<file path="src/rtl/register_bank.sv">
// General-purpose register file: one synchronous write port, two combinational read ports.
// Register 0 has no storage and always reads zero.
module register_bank #(
    parameter int ADDRESS_SIZE  = 5,
    parameter int REGISTER_SIZE = 32
) (
    input  logic                     clk,
    input  logic                     reset,
    input  logic                     write,
    input  logic [ADDRESS_SIZE-1:0]  addr_in,
    input  logic [REGISTER_SIZE-1:0] data_in,
    input  logic [ADDRESS_SIZE-1:0]  addr_out1,
    input  logic [ADDRESS_SIZE-1:0]  addr_out2,
    output logic [REGISTER_SIZE-1:0] data_out1,
    output logic [REGISTER_SIZE-1:0] data_out2
);

    localparam int DEPTH = 2 ** ADDRESS_SIZE;

    generate
        if (ADDRESS_SIZE < 1) begin : g_bad_address_size
            $error("register_bank: ADDRESS_SIZE must be >= 1");
        end
        if (REGISTER_SIZE < 1) begin : g_bad_register_size
            $error("register_bank: REGISTER_SIZE must be >= 1");
        end
    endgenerate

    logic [REGISTER_SIZE-1:0] r_regs [1:DEPTH-1];
    logic                     w_wr_en;

    assign w_wr_en = write && (addr_in != '0);

    // Reset takes priority over any write presented in the same cycle.
    always_ff @(posedge clk) begin
        if (!reset) begin
            for (int i = 1; i < DEPTH; i++) begin
                r_regs[i] <= '0;
            end
        end else if (w_wr_en) begin
            r_regs[addr_in] <= data_in;
        end
    end

    // No write-to-read bypass: a same-cycle write shows up only after the edge.
    assign data_out1 = (addr_out1 == '0) ? '0 : r_regs[addr_out1];
    assign data_out2 = (addr_out2 == '0) ? '0 : r_regs[addr_out2];

endmodule

</file>
<file path="config.mk">
export PLATFORM = asap7
export DESIGN_NAME = register_bank
export DESIGN_NICKNAME = d
export VERILOG_FILES = /design/src/rtl/register_bank.sv
export SDC_FILE = /design/constraint.sdc
export NUM_CORES = 2
export LEC_CHECK = 0
export ABC_CLOCK_PERIOD_IN_PS = 280
export BUFFER_PORTS_ARGS = -buffer_cell BUFx2_ASAP7_75t_R
export CORE_UTILIZATION = 60
export CORNER = TC
export CTS_CLUSTER_SIZE = 16
export DETAILED_ROUTE_END_ITERATION = 16
export HOLD_SLACK_MARGIN = 3.0
export PLACE_DENSITY = 0.79
export SYNTH_ARGS = -nofsm -noshare
export SYNTH_HDL_FRONTEND = slang
export SYNTH_SLANG_ARGS = --single-unit
</file>
<file path="constraint.sdc">
# times in ps, capacitances in fF
create_clock -name clk -period 280 [get_ports clk]
set_input_delay 28 -clock clk [delete_from_list [all_inputs] [get_ports clk]]
set_output_delay 28 -clock clk [all_outputs]
set_load 1 [all_outputs]
</file>
Word level (Yosys, flattened, before mapping)
Memories as Yosys holds them, arrays and structs flattened.
Index checks and enable logic that the tools add are counted.
Word-level totals
  logic and storage cells: 15
  output and inout port bits: 64
  input port bits: 50
  memories kept: 1
  flip-flop bits (word level): 0
  RAM bits: 992
Operators by class
  multiplexer cells: 9
  reductions and logical operators: 5
Memory list
  r_regs: depth 31, bits a word 32, rd ports 2, clocked after Yosys merged registers in 0, write ports 31, RTL line 29  | logic [REGISTER_SIZE-1:0] r_regs [1:DEPTH-1];
Operators with widths (number)
  32-bit 2-to-1 mux: 3
  32-bit OR reduction: 1
  5-bit zero test: 2
  1-bit 2-to-1 mux: 5
  5-bit 2-to-1 mux: 1
  5-bit nonzero test: 1
  1-bit logical AND: 1

Logic depth before layout (Yosys ltp)
  depth after elaboration: 7
  gate-level depth with buffers: 9
  mapped depth without buffers: 5

Worst setup path after synthesis
No wires, ideal clock.
  kind: input to output
  from: in addr_out2[1]
  to: out data_out2[14]
  arrival: 242.6 ps
  slack: 9.4 ps
  stages: 8
  required time: 252.0 ps
  path buffers: 3
  path through: BUFx6f -> INVx2 -> BUFx6f -> BUFx2 -> OA211x2 -> OA33x2 -> OA211x2 -> OA211x2
On the way
  cells in the longest elaborated chain, start to end: 2
  elaborated cells between the ends (all ways): 3
  those cells by class: mux: 1; reduce/logical: 1; memory: 1
Ends and longest elaborated chain
  from (decl): RTL line 13  | input logic [ADDRESS_SIZE-1:0] addr_out2,
  memory read 31 x 32 bit / 5-bit zero test (equally long branches)
  32-bit 2-to-1 mux (*): RTL line 47  | assign data_out2 = (addr_out2 == '0) ? '0 : r_regs[addr_out2];
  to (decl): RTL line 15  | output logic [REGISTER_SIZE-1:0] data_out2
Mark *: on every way between the ends. The rest lies on a longest branch, timed or not.

==> summary.md <==
| Metric | Value |
|---|---|
| Top cells by count, synth | AO21x1 (1,229), AND3x1 (1,036), INVx1 (1,005) |
| Top reg by flops | r_regs |
| DP Area | 885 sq um |
| Unrepaired setup endpoints after global routing | true |
| Initial DRC count | around 2,700 |
| Worst-Skew Late Latency | 107 ps |
| Max Clock Freq | 2560 MHz |
| Switching fraction of total power | 0.267 |
| Synth Flop Type | DFFHQNx1 |
| Slowest-stage cell, CP | DFFHQNx1 |
| Failing checks | slew limit, setup timing |
| Netlist Area Pre-Place | 859 sq um |
| Max cap viols | 0 |
| Drt drc | 0 |
| Worst Path Arrival | 362 ps |
| Post-route ant nets | 0 |
| Post-Route Setup TNS | -6285 ps |
| Synth top area cells | DFFHQNx1 (34%), AO21x1 (13%), OA211x2 (11%) |
| Sequential power share | 0.475 |
| Vias in the first global route | 63,400 |
| Syn_nets | 7,650 |
| WP data required | approximately 250 ps |
| Origin of the critical flop-to-flop path | r_regs[21][26] |
| Post-Route WL | 28.2 mm |
| Via total after detailed routing | 75,400 |
| Tot Pwr | 9.03 mW |
| Ys async rst share | 0 |
| Pleak | about 900 nW |
| Global-route wire length before repair | 39.4 mm |
| Slew Limit Fails | 65 |
| Sw Pwr | between 2 and 2.5 mW |
| Die area | 0.00159 sq mm |
| Total gr overflow | 0 |
| Top Family by Delay on Critical Path | compound AO/OA/AOI/OAI gates |
| Most frequent cell after synthesis | AO21x1 |
| Internal | 6.62 mW |
| CTS buffer count | 71 |
| Gate Count Post-Synth | between 7,000 and 8,000 |
| Top Ports | between 100 and 150 |
| CP Max Fanout | 3 |
| GPL Wtd Cong | around 0.65 |
| Synth warn | 2 |
| Final Non-Filler Cells | approximately 8,000 |
| Slew headroom | -0.116 |
| Cell variety after synth | 30 |
| Share of cells above drive strength 1 | 0.268 |
| I/O Buffers | about 110 |
| Row count | 139 |
| CP bufs+invs | 1 |
| Crit Path Class | flop to output port |
| Status | finished, violations left |
| Combinational power share | 0.164 |
| Clock power frac | 0.361 |
| Inst Count DP | 7,831 |
| Max clock buf depth | 3 |
| Final Cycle Share | 1.39 |
| Ant. Diodes | 0 |
| Pin count of the biggest net entering global routing | around 130 |
| Crit path capture type | output port |
| Setup WS post-layout | -110 ps |
| CP cell instances | NAND2x1 > OA211x2 > OA33x2 > OA211x2 > OA211x2 > BUFx3 |
| Finished Core Util | 0.646 |
| Hold crit path type | input pin to flop |
| Pin slew with the least headroom to its limit | between 300 and 400 ps |
| Initial Util | 0.605 |
| Slowest Stage Delay on Critical Path | 65 ps |
| Std-Cell Core Area | 0.00142 sq mm |
| Detailed Place HPWL | roughly 18 mm |
| Nets | roughly 7,700 |
| Min Tclk post-route | 390 ps |
| Top-area cell type share of the netlist area | 0.337 |
| CP startpoint | r_regs[11][11] |
| Worst hold path startpoint | data_in[11] |
| Pwr/cell area | 9850 mW/mm^2 |
| Detail-routed via count per cell | 9.42 |
| Seq cells post-synth | 992 |
| Root Buffer | BUFx8 |
| Max reg flops | 992 |
| Chip height | 39.8 um |
| Worst VDD drop | 9.07 mV |
| Avg Cell Area, Syn | ~0.11 sq um |
| CTS tree | done |
| Leading area contributor after synthesis | DFFHQNx1 |
| CTS Sinks | 992 |
| Final Hold Fails | 0 |
| # setup viols final | 64 |
| Clk_skew | 0 ps |
| DR WL/cell | 3.52 um |
| # H-tree levels | 3 |
| Sequential element share of the synthesized area | 0.337 |
| Final Cell Area | 917 sq um |
| GR Util All Layers | 0.205 |
| CP Launch Type | flop |
| Largest regs | r_regs (992) |
| Crit-path most repeated cell | OA211x2 |
| Initial DRT Pass Iterations | 6 |
| Die Wd | roughly 40 um |
| Area Growth Syn to Fin | 6.77% |
| CTS clk-pin slew, worst paths | approximately 17 ps |
==> what timing repair did <==
action,CTS,global route
resized for setup,76,2
endpoints found under the hold margin,976,0
hold buffers,63,0
pin swaps,183,61
setup buffers,28,8
endpoints found under the setup margin,64,64
==> through the flow <==
stage | hold slack, ps | setup slack, ps
floorplan | 36.2 | 9.41
global placement | 77.8 | -90.9
detailed placement | 78.3 | -93.1
CTS | 3.20 | -122
global route | 5.39 | -125
finish | 13.3 | -110
==> routing by layer <==
metal  routed length [um]  track usage  up-vias
M7                     19      0.00123        -
M6                     77      0.00124        2
M5                   1560       0.0683       57
M4                   5930       0.0715     1055
M3                  13200        0.412     8786
M2                   7400        0.449    39400
M1                      -            -    26100
==> power by group through the flow <==
| stage | combinational [mW] | clock, mW | sequential [mW] |
|---|---|---|---|
| final | 1.48 | 3.26 | 4.29 |
| after global placement | 1.40 | 0 | 4.42 |
| after detailed placement | 1.41 | 0 | 4.42 |
| after global routing | 1.50 | 3.34 | 4.29 |
| after CTS | 1.45 | 3.22 | 4.30 |
| after floorplan | 1.05 | 0 | 4.41 |
==> cells by family (layout without fill, tap and decap cells) <==
group           count (synthesis)  count (layout)  synth area share
simple gates                 2398            2398             0.245
buf+inv                      1806            1865             0.122
compound gates               2404            2404             0.296
flops                         992             992             0.337
==> area by class of cell <==
cell class,count,area (sq um)
Clock buffer,74,22.4
Clock inverter,3,0.671
Fill cell,7420,502
Inverter,1008,44.3
Multi-Input combinational cell,4802,465
Sequential cell,992,289
Tap cell,348,10.1
Timing Repair Buffer,780,85.1
==> tightest hold or removal path, stage by stage <==
cell and delay (ps):
BUFx2 15, BUFx2 47, AO21x1 39
==> cell usage in the layout (no fill, tap or decap), types with 9 or more instances in the layout <==
| master | netlist | final |
|---|---|---|
| BUFx3 | 74 | 393 |
| NOR2x1 | 90 | 90 |
| OR2x2 | 57 | 57 |
| OA31x2 | 33 | 33 |
| OA33x2 | 14 | 14 |
| BUFx2 | 708 | 108 |
| AOI211x1 | 42 | 42 |
| AND2x2 | 77 | 77 |
| INVx1 | 1005 | 1000 |
| AND3x1 | 1036 | 1025 |
| BUFx10 | 0 | 15 |
| AO32x1 | 30 | 26 |
| OR5x1 | 9 | 9 |
| AO221x1 | 65 | 65 |
| OR4x1 | 16 | 16 |
| OA22x2 | 10 | 10 |
| BUFx8 | 0 | 14 |
| NAND2x1 | 831 | 831 |
| AND3x2 | 0 | 11 |
| BUFx6f | 7 | 254 |
| OA222x2 | 19 | 19 |
| OA21x2 | 148 | 148 |
| AO31x2 | 19 | 19 |
| OA211x2 | 791 | 791 |
| DFFHQNx1 | 992 | 992 |
| BUFx16f | 0 | 65 |
| OR3x1 | 281 | 281 |
| AO21x1 | 1229 | 1227 |
==> final timing paths <==
kind	end	slack, ps	cells past startpoint
max	data_out2[11]	-110	6
min	r_regs[17][11]	13	3
max reg2reg	r_regs[21][26]	116	5
min reg2reg	r_regs[18][28]	79	3
No activity file was read; power rests on OpenSTA's default activity.
